`config.mk`:
```
export PLATFORM = asap7
export DESIGN_NAME = reg_arbiter
export DESIGN_NICKNAME = d
export VERILOG_FILES = /design/src/rtl/reg_arbiter.sv
export SDC_FILE = /design/constraint.sdc
export NUM_CORES = 1
export LEC_CHECK = 0
export BUFFER_PORTS_ARGS = -buffer_cell BUFx2_ASAP7_75t_R
export CAP_MARGIN = 25
export CORE_UTILIZATION = 50
export CORNER = WC
export CTS_CLUSTER_SIZE = 40
export DETAILED_ROUTE_END_ITERATION = 7
export GPL_TIMING_DRIVEN = 0
export PLACE_DENSITY = 0.81
export SETUP_SLACK_MARGIN = 50.0
export SYNTH_ARGS = -nofsm -noshare
export SYNTH_HDL_FRONTEND = slang
export SYNTH_SLANG_ARGS = --single-unit
```
`constraint.sdc`:
```
# times in ps, capacitances in fF
create_clock -name clk -period 490 [get_ports clk]
set_input_delay 147 -clock clk [delete_from_list [all_inputs] [get_ports clk]]
set_output_delay 147 -clock clk [all_outputs]
set_load 5 [all_outputs]
```
`src/rtl/reg_arbiter.sv`:
```
// reg_arbiter: round-robin arbiter granting N requesters write access to one
// shared W-bit register through an IDLE -> WRITE -> DONE handshake.
`default_nettype none

module reg_arbiter #(
  parameter int N = 4,
  parameter int W = 4
) (
  input  logic                 clk,
  input  logic                 rst_n,
  input  logic [N-1:0]         req,
  input  logic [N*W-1:0]       din,
  output logic [N-1:0]         gnt,
  output logic                 ack,
  output logic [$clog2(N)-1:0] owner,
  output logic                 busy,
  output logic [W-1:0]         dout
);

  localparam int SW = $clog2(N);

  localparam logic [1:0] IDLE  = 2'd0;
  localparam logic [1:0] WRITE = 2'd1;
  localparam logic [1:0] DONE  = 2'd2;

  logic [1:0]    state;
  logic [SW-1:0] sel;
  logic [SW-1:0] ptr;
  logic [SW-1:0] pick;
  logic [W-1:0]  din_arr [N];

  for (genvar g = 0; g < N; g++) begin : g_unpack
    assign din_arr[g] = din[g*W +: W];
  end

  // Round-robin search upward from ptr; the wide sum is folded back into
  // 0..N-1 so non-power-of-two N never yields an out-of-range index.
  always_comb begin
    logic          found;
    logic [SW:0]   idx_wide;
    logic [SW-1:0] idx;
    found    = 1'b0;
    pick     = '0;
    idx_wide = '0;
    idx      = '0;
    for (int i = 0; i < N; i++) begin
      idx_wide = {1'b0, ptr} + (SW+1)'(i);
      if (idx_wide >= (SW+1)'(N)) begin
        idx_wide = idx_wide - (SW+1)'(N);
      end
      idx = idx_wide[SW-1:0];
      if (!found && req[idx]) begin
        found = 1'b1;
        pick  = idx;
      end
    end
  end

  always_ff @(posedge clk or negedge rst_n) begin
    if (!rst_n) begin
      state <= IDLE;
      sel   <= '0;
      ptr   <= '0;
      owner <= '0;
      dout  <= '0;
    end else begin
      case (state)
        IDLE: begin
          if (|req) begin
            sel   <= pick;
            state <= WRITE;
          end
        end
        WRITE: begin
          dout  <= din_arr[sel];
          owner <= sel;
          ptr   <= (sel == SW'(N-1)) ? '0 : sel + 1'b1;
          state <= DONE;
        end
        DONE: begin
          state <= IDLE;
        end
        default: begin
          state <= IDLE;
        end
      endcase
    end
  end

  // Outputs decode registered state only; req/din never reach them directly.
  assign busy = (state != IDLE);
  assign ack  = (state == DONE);
  assign gnt  = busy ? ({{(N-1){1'b0}}, 1'b1} << sel) : '0;

endmodule

`default_nettype wire

```
==> results of run 1 <==
logic make-up after synthesis:
family	after synthesis	synth area share
buf+inv	21	0.0883
other cells	1	0.00373
compound gates	26	0.249
simple gates	35	0.271
flops	12	0.388
synth_stat cells, types with 2 or more instances:
library cell	n
NAND2x1	7
AO21x1	9
OR4x1	2
AND2x2	7
DFFASRHQNx1	12
AOI21x1	2
NOR2x1	5
OAI21x1	3
INVx1	17
OA21x2	2
OA211x2	4
OR3x1	4
AND3x1	7
AO221x1	2
critical path: stages, from the launching register on:
cell         delay, ps
DFFASRHQNx1        129
INVx2               38
AND3x1              45
BUFx3               37
layer usage:
metal / global-route usage / wire length, um / vias up
M1: - / - / 410
M2: 0.147 / 88 / 532
M3: 0.119 / 110 / 71
M4: 0.0274 / 23 / 21
M5: 0.0438 / 20 / 0
M6: 0 / 0 / 0
M7: 0 / 0 / -
final timing paths:
check	start	slack (ps)	cells past startpoint	endpoint
min in group asynchronous	rst_n	87	1	dout[2]$_DFFE_PN0P_
setup reg to reg	sel[0]$_DFFE_PN0P_	112	6	dout[0]$_DFFE_PN0P_
hold reg to reg	dout[3]$_DFFE_PN0P_	82	1	dout[3]$_DFFE_PN0P_
setup / recovery	sel[0]$_DFFE_PN0P_	33	3	gnt[3]
hold / removal	dout[3]$_DFFE_PN0P_	82	1	dout[3]$_DFFE_PN0P_
max in group asynchronous	rst_n	378	1	ptr[1]$_DFFE_PN0P_
final cells by class:
| cell class | count | share of cell area |
|---|---|---|
| clock buffer | 3 | 0.0133 |
| sequential | 12 | 0.276 |
| multi-input combinational | 61 | 0.373 |
| timing repair buffer | 38 | 0.175 |
| buffer | 2 | 0.0142 |
| inverter | 19 | 0.0558 |
| tap | 34 | 0.0602 |
| tie | 12 | 0.0319 |
power by group through the flow:
stage	combinational, mW	sequential (mW)	clock [mW]
2_1_floorplan	0.0895	0.0495	0
3_3_place_gp	0.110	0.0506	0
3_5_place_dp	0.111	0.0507	0
4_1_cts	0.121	0.0498	0.0118
5_1_grt	0.128	0.0507	0.0126
6_report	0.122	0.0499	0.0118
through the flow:
stage	setup slack, ps	instances	hold slack [ps]	utilization
after floorplan	90.6	106	79.0	-
after detailed placement	80.0	173	83.5	0.707
final	33.0	181	82.1	0.747
after global placement	82.2	173	81.9	0.707
after CTS	34.5	180	82.8	0.742
after global routing	23.8	181	85.2	0.747
placed cells by master (no fill, tap or decap), types with 4 or more instances in the layout:
master	n
BUFx2	37
INVx1	15
DFFASRHQNx1	12
TIEHIx1	12
AO21x1	9
AND3x1	7
NAND2x1	7
AND2x2	6
NOR2x1	5
BUFx3	4
OR3x1	4
OA211x2	4
timing repair:
action / CTS / global route
resized for setup: 10 / 2
gates cloned: 0 / 0
setup endpoints to repair: 4 / 5
setup buffers: 4 / 1
pin swaps: 1 / 0
flip-flops by register name, indices dropped and copies added (netlist names):
signal / flops
dout: 4
owner: 2
state: 2
sel: 2
ptr: 2
==> metrics.csv, run 1 <==
metric;value;unit
Final Hold Fails;0;
Multi-input gate area;6.15;um^2
die footprint;46.8;um^2
vias per cell;5.71;
Design Area, Final;16.5;um^2
ys flop type;DFFASRHQNx1;
Routed wire per std cell;1.35;um
Port Buffers;33;
Hold Buf Count CTS;0;
Setup-failing EPs final;0;
Critical Path AT;310;ps
CTS tree;built;
Fill cells;123;
Inserted Clock Buffers;3;
clock root buffer;BUFx2;
core area;22.1;um^2
Syn Inst Count;95;
RSZ-0062 raised after global routing;yes;
1st-iter DRT viols;1;
placed instance area;15.6;um^2
critical path endpoint category;output port;
Max-Cap Viols;0;
FF+latch count, synth;12;
ys async rst share;1.00;
DRC errors left;0;
CTS sink cnt;12;
largest net degree at the start of global routing;13;
Critical Path Fanout Max;6;
Top Ports;34;
synth top area cells;DFFASRHQNx1, AO21x1, INVx1, AND2x2, AND3x1;
Pwr Density;11200;nW/um^2
HP Class;flop to flop;
die height;6.84;um
status;complete, no violations;
Ant. Diodes;0;
Clock Pin Slew Worst Setup and Hold Paths;32;ps
Switch Pwr;0.0822;mW
period utilization;0.933;
combinational power share;0.664;
critical path class;flop to output port;
Final Total Pwr;0.184;mW
H-tree levels;1;
mean post-synth cell area;0.123;um^2
relative max-transition margin;0.673;
GPL Wtd Cong;0.488;
Slew @ Worst Pin;104;ps
yosys synthesis warning count;1;
fraction of final layout cells sized beyond drive strength 1;0.449;
Total Routing Usage GR;0.0680;
Sw Share;0.447;
Yosys top cell by area;DFFASRHQNx1;
Initial Util;0.531;
Flop pwr share;0.272;
Clk Latency, worst-skew pair;59;ps
ANT nets after route;0;
clock share of power;0.064;
DRT Pass-1 Iters;2;
maximum VDD drop;4.38;mV
placement row count;17;
Worst EP required;343;ps
Final min period;457;ps
Pleak;158;nW
first-pass GRT wire length;417;um
final wirelength;244;um
CTS max path bufs;2;
die width;6.84;um
register area share after synthesis;0.388;
routed vias;1034;
number of global-route vias before repair;985;
clk_skew;3.98;ps
register area;4.55;um^2
startpoint class of the critical path;flop;
share of the synthesized area in the top cell type;0.388;
Area Growth Syn to Fin;40.6;%
Final Slew Violations;0;
count of cell types in the netlist;26;
total internal power;0.101;mW
setup_tns;0;ps
Synth Cell Area;11.7;um^2
nets@finish;171;
fmax;2.19;GHz
total congestion overflow;0;
HPWL Detailed;191;um
No activity file was read; power rests on OpenSTA's default activity.
==> run 2, diff against run 1 <==
--- a/config.mk
+++ b/config.mk
@@ -9,6 +9,7 @@
 export CAP_MARGIN = 25
 export CORE_UTILIZATION = 50
 export CORNER = WC
+export CTS_BUF_LIST = BUFx4_ASAP7_75t_R BUFx8_ASAP7_75t_R BUFx16f_ASAP7_75t_R
 export CTS_CLUSTER_SIZE = 40
 export DETAILED_ROUTE_END_ITERATION = 7
 export GPL_TIMING_DRIVEN = 0
==> metrics.csv, run 2 (same netlist as run 1, synthesis figures left out) <==
metric;value;unit;change
CP Cell Sequence;INVx2, AND3x1, BUFx3;;
ANT nets after route;0;;unchanged
Final Util;0.751;;+0.00396
Final Hold Fails;0;;unchanged
RSZ-0062 raised after global routing;yes;;
Clock Pin Slew Worst Setup and Hold Paths;24;ps;-8 ps
status;complete, no violations;;
hold_ws;80.7;ps;-1.34 ps
critical path class;flop to output port;;
Slew @ Worst Pin;104;ps;-0.345 ps
1st-iter DRT viols;12;;+11
R2R Setup Slk;113;ps;about the same
largest net degree at the start of global routing;13;;unchanged
CTS max path bufs;2;;unchanged
clk_skew;2.18;ps;-1.81 ps
commonest cells after routing, fill and taps aside;BUFx2, INVx1, DFFASRHQNx1, TIEHIx1, AO21x1;;
core area;22.1;um^2;unchanged
first-pass GRT wire length;415;um;-0.48%
H-tree levels;1;;unchanged
Pleak;161;nW;+1.3%
HPWL Detailed;191;um;unchanged
slowest stage delay, CP;126;ps;-3 ps
fmax;2.16;GHz;-1.2%
die width;6.84;um;unchanged
Largest Register;dout;;
Final Slew Violations;0;;unchanged
Critical Path Fanout Max;6;;unchanged
Clk Latency, worst-skew pair;68;ps;+9 ps
placed instance area;15.6;um^2;unchanged
Max-Cap Viols;0;;unchanged
Slowest cell on crit path;DFFASRHQNx1;;
commonest non-fill, non-tap cell in the layout;BUFx2;;
vias per cell;5.74;;+0.48%
Routed wire per std cell;1.35;um;unchanged
CTS sink cnt;12;;unchanged
period utilization;0.943;;+0.0109
startpoint class of the critical path;flop;;
maximum VDD drop;4.51;mV;+2.9%
number of global-route vias before repair;987;;+0.20%
Port Buffers;33;;unchanged
Final min period;462;ps;+5.35 ps
Initial Util;0.531;;unchanged
relative max-transition margin;0.675;;+0.00108
Area Growth Syn to Fin;41.3;%;
R2R Path Start;sel[0]$_DFFE_PN0P_;;
DRC errors left;0;;unchanged
Worst EP required;343;ps;about the same
placement row count;17;;unchanged
fraction of final layout cells sized beyond drive strength 1;0.449;;unchanged
final wirelength;244;um;unchanged
total congestion overflow;0;;unchanged
Inserted Clock Buffers;3;;unchanged
Largest register FFs;4;;unchanged
HP Class;primary input to async pin;;
R2R depth;6;;unchanged
Critical Path AT;315;ps;+5 ps
CP Depth;3;;unchanged
Total Routing Usage GR;0.0678;;-0.000151
Top delay family on crit path;flip-flops;;
Fill cells;122;;-0.81%
die footprint;46.8;um^2;unchanged
setup_tns;0;ps;unchanged
RR Endpoint;dout[0]$_DFFE_PN0P_;;
Pwr Density;11300;nW/um^2;+1.6%
GPL Wtd Cong;0.488;;unchanged
Top Ports;34;;unchanged
critical path endpoint category;output port;;
DRT Pass-1 Iters;2;;unchanged
CTS tree;built;;
Design Area, Final;16.6;um^2;+0.53%
Ant. Diodes;0;;unchanged
nets@finish;171;;unchanged
routed vias;1039;;+0.48%
clock root buffer;BUFx4;;
Hold Buf Count CTS;0;;unchanged
CP Buf/Inv Count;2;;unchanged
Setup-failing EPs final;0;;unchanged
die height;6.84;um;unchanged
[run 2: how the worst max path moves through the flow]
stage,from,to,slack (ps)
5_1_grt,sel[0]$_DFFE_PN0P_,gnt[3],19
3_5_place_dp,sel[0]$_DFFE_PN0P_,gnt[2],80
4_1_cts,sel[0]$_DFFE_PN0P_,gnt[3],29
2_1_floorplan,state[1]$_DFFE_PN0P_,gnt[1],91
6_report,sel[0]$_DFFE_PN0P_,gnt[3],28
3_3_place_gp,sel[0]$_DFFE_PN0P_,gnt[2],82
[run 2: final cells by class]
class / instances / area [um^2] / area share
well taps: 34 / 0.991 / 0.0599
repair buffers: 38 / 2.89 / 0.174
tie cells: 12 / 0.525 / 0.0317
flip-flops and latches: 12 / 4.55 / 0.275
inverters: 19 / 0.919 / 0.0555
plain buffers: 2 / 0.233 / 0.0141
multi-input cells: 61 / 6.15 / 0.371
clock buffers: 3 / 0.306 / 0.0185
[run 2: per-stage QoR]
stage	cells	total power, mW	worst slack (ps)
2_1_floorplan	106	0.139	90.6
3_3_place_gp	173	0.161	82.2
3_5_place_dp	173	0.162	80.0
4_1_cts	180	0.186	28.8
5_1_grt	181	0.195	19.0
6_report	181	0.188	27.7
[run 2: layer usage]
metal	routed length, um	vias to the layer above	global-route usage
M7	0	-	0
M6	0	0	0
M5	24	0	0.0490
M4	23	20	0.0266
M3	107	78	0.117
M2	88	531	0.145
M1	-	410	-
[run 2: timing repair]
action / 4_1_cts / 5_1_grt
pin swaps: 1 / 0
setup buffers: 4 / 1
endpoints found under the hold margin: 0 / 0
resized for setup: 10 / 2
endpoints found under the setup margin: 6 / 5
[run 2: power by group]
part           total, mW  switching [mW]  internal [mW]
clock             0.0156         0.00702        0.00860
sequential        0.0500         0.00977         0.0402
combinational      0.122          0.0655         0.0564
total              0.188          0.0823          0.105
==> run 3, diff against run 2 <==
==> constraint.sdc (replaced) <==
# times in ps, capacitances in fF
create_clock -name clk -period 490 [get_ports clk]
set_input_delay 24.5 -clock clk [delete_from_list [all_inputs] [get_ports clk]]
set_output_delay 24.5 -clock clk [all_outputs]
set_load 5 [all_outputs]
==> metrics.csv, run 3 (same netlist as run 1, synthesis figures left out) <==
metric;value;unit;change
vias per cell;5.60;;-2.4%
hold_ws;3.88;ps;-76.9 ps
setup_tns;0;ps;unchanged
total congestion overflow;0;;unchanged
nets@finish;168;;-1.8%
Area Growth Syn to Fin;36.9;%;
HPWL Detailed;191;um;unchanged
Initial Util;0.531;;unchanged
routed vias;997;;-4.0%
Final Hold Fails;0;;unchanged
final std cells w/o fill;178;;-1.7%
Multi-input gate area;6.09;um^2;-0.95%
Largest register FFs;4;;unchanged
Max Used Layer;M5;;
Final min period;364;ps;-98.6 ps
critical path endpoint category;output port;;
Pwr Density;11000;nW/um^2;-3.0%
die footprint;46.8;um^2;unchanged
status;complete, no violations;;
wire length on M2;88;um;unchanged
placed instance area;15.6;um^2;unchanged
Inserted Clock Buffers;3;;unchanged
core area;22.1;um^2;unchanged
Routed wire per std cell;1.28;um;-5.0%
Top Ports;34;;unchanged
clk_skew;2.26;ps;+0.0875 ps
first-pass GRT wire length;395;um;-4.8%
Final Slew Violations;0;;unchanged
CP Cell Sequence;BUFx2, AND3x1, BUFx2;;
CTS sink cnt;12;;unchanged
RSZ-0062 raised after global routing;no;;
Clock Pin Slew Worst Setup and Hold Paths;23;ps;about the same
ANT nets after route;0;;unchanged
M3 WL;93;um;-13%
CTS max path bufs;2;;unchanged
die width;6.84;um;unchanged
commonest cells after routing, fill and taps aside;BUFx2, INVx1, DFFASRHQNx1, TIEHIx1, AO21x1;;
placement row count;17;;unchanged
1st-iter DRT viols;13;;+1
Design Area, Final;16.1;um^2;-3.1%
largest net degree at the start of global routing;13;;unchanged
HP Class;primary input to async pin;;
Slowest cell on crit path;DFFASRHQNx1;;
Clk Latency, worst-skew pair;68;ps;about the same
DRT Pass-1 Iters;2;;unchanged
Critical Path AT;339;ps;+24 ps
number of global-route vias before repair;959;;-2.8%
fmax;2.75;GHz;+27%
Max-Cap Viols;0;;unchanged
DRC errors left;0;;unchanged
M4 routed WL;23;um;unchanged
dpl cells;173;;unchanged
CTS tree;built;;
maximum VDD drop;4.11;mV;-9.0%
final wirelength;228;um;-6.6%
die height;6.84;um;unchanged
slowest stage delay, CP;112;ps;-14 ps
startpoint class of the critical path;flop;;
Slew @ Worst Pin;109;ps;+4.42 ps
period utilization;0.742;;-0.201
fraction of final layout cells sized beyond drive strength 1;0.424;;-0.0254
H-tree levels;1;;unchanged
Total Routing Usage GR;0.0640;;-0.00377
Ant. Diodes;0;;unchanged
Pleak;147;nW;-8.7%
Critical Path Fanout Max;10;;+4
GPL Wtd Cong;0.488;;unchanged
Largest Register;dout;;
Worst EP required;466;ps;+122 ps
clock root buffer;BUFx4;;
Setup-failing EPs final;0;;unchanged
critical path class;flop to output port;;
crit-path most repeated cell;BUFx2;;
Fill cells;119;;-2.5%
Port Buffers;33;;unchanged
commonest non-fill, non-tap cell in the layout;BUFx2;;
register area;4.55;um^2;unchanged
relative max-transition margin;0.661;;-0.0138
cts repair resizes;0;;-10
Top delay family on crit path;flip-flops;;
CP Buf/Inv Count;2;;unchanged
-- run 3: changes by cell type in the layout (fill, tap and decap cells not counted) --
| cell | change |
|---|---|
| BUFx3 | -3 |
| BUFx2 | +2 |
| BUFx6f | -2 |
| INVx1 | +2 |
| AND2x2 | +1 |
| AND2x4 | -1 |
| INVx2 | -1 |
| INVx3 | -1 |
-- run 3: per-stage QoR --
stage          total power, mW  utilization  setup WS (ps)
2_1_floorplan            0.139            -            158
3_3_place_gp             0.161        0.707            145
3_5_place_dp             0.162        0.707            141
4_1_cts                  0.177        0.728            126
5_1_grt                  0.184        0.728            113
6_report                 0.176        0.728            126
-- run 3: repair_timing --
action,CTS,global route
hold endpoints to repair,12,0
setup endpoints to repair,0,0
hold buffers,2,0
setup buffers,0,0
-- run 3: routing by layer --
layer,GRT usage,up-vias
M7,0,-
M6,0,0
M5,0.0473,0
M4,0.0274,20
M3,0.102,76
M2,0.144,497
M1,-,404
-- run 3: power breakdown --
part	leakage [nW]	internal (mW)	switching [mW]
Sequential	29.3	0.0402	0.0102
Clock	4.95	0.00860	0.00674
Combinational	112	0.0486	0.0619
Total	147	0.0974	0.0788
-- run 3: path summary, 6_finish.rpt --
path                                          start                   end  slack [ps]  cells past startpoint
worst max-delay path             sel[0]$_DFFE_PN0P_                gnt[2]         126                      3
worst min-delay path                          rst_n  owner[0]$_DFFE_PN0P_           4                      3
worst max register to register   sel[0]$_DFFE_PN0P_   dout[0]$_DFFE_PN0P_         142                      5
worst min register to register  dout[3]$_DFFE_PN0P_   dout[3]$_DFFE_PN0P_          83                      1
max in group asynchronous                     rst_n   dout[0]$_DFFE_PN0P_         461                      3
min in group clk                             din[2]   dout[2]$_DFFE_PN0P_          23                      3
-- run 3: worst register-to-register path: cells and delay by family (launching register included) --
family,cells,stage delay [ps]
compound gates,2,67
buf+inv,1,69
flops,1,112
simple gates,2,71
-- run 3: final cells by class --
cell class                 instances  share of cell area
timing repair buffer              35               0.159
tie                               12              0.0327
buffer                             2             0.00999
sequential                        12               0.283
multi-input combinational         61               0.380
inverter                          19              0.0545
tap                               34              0.0618
clock buffer                       3              0.0191
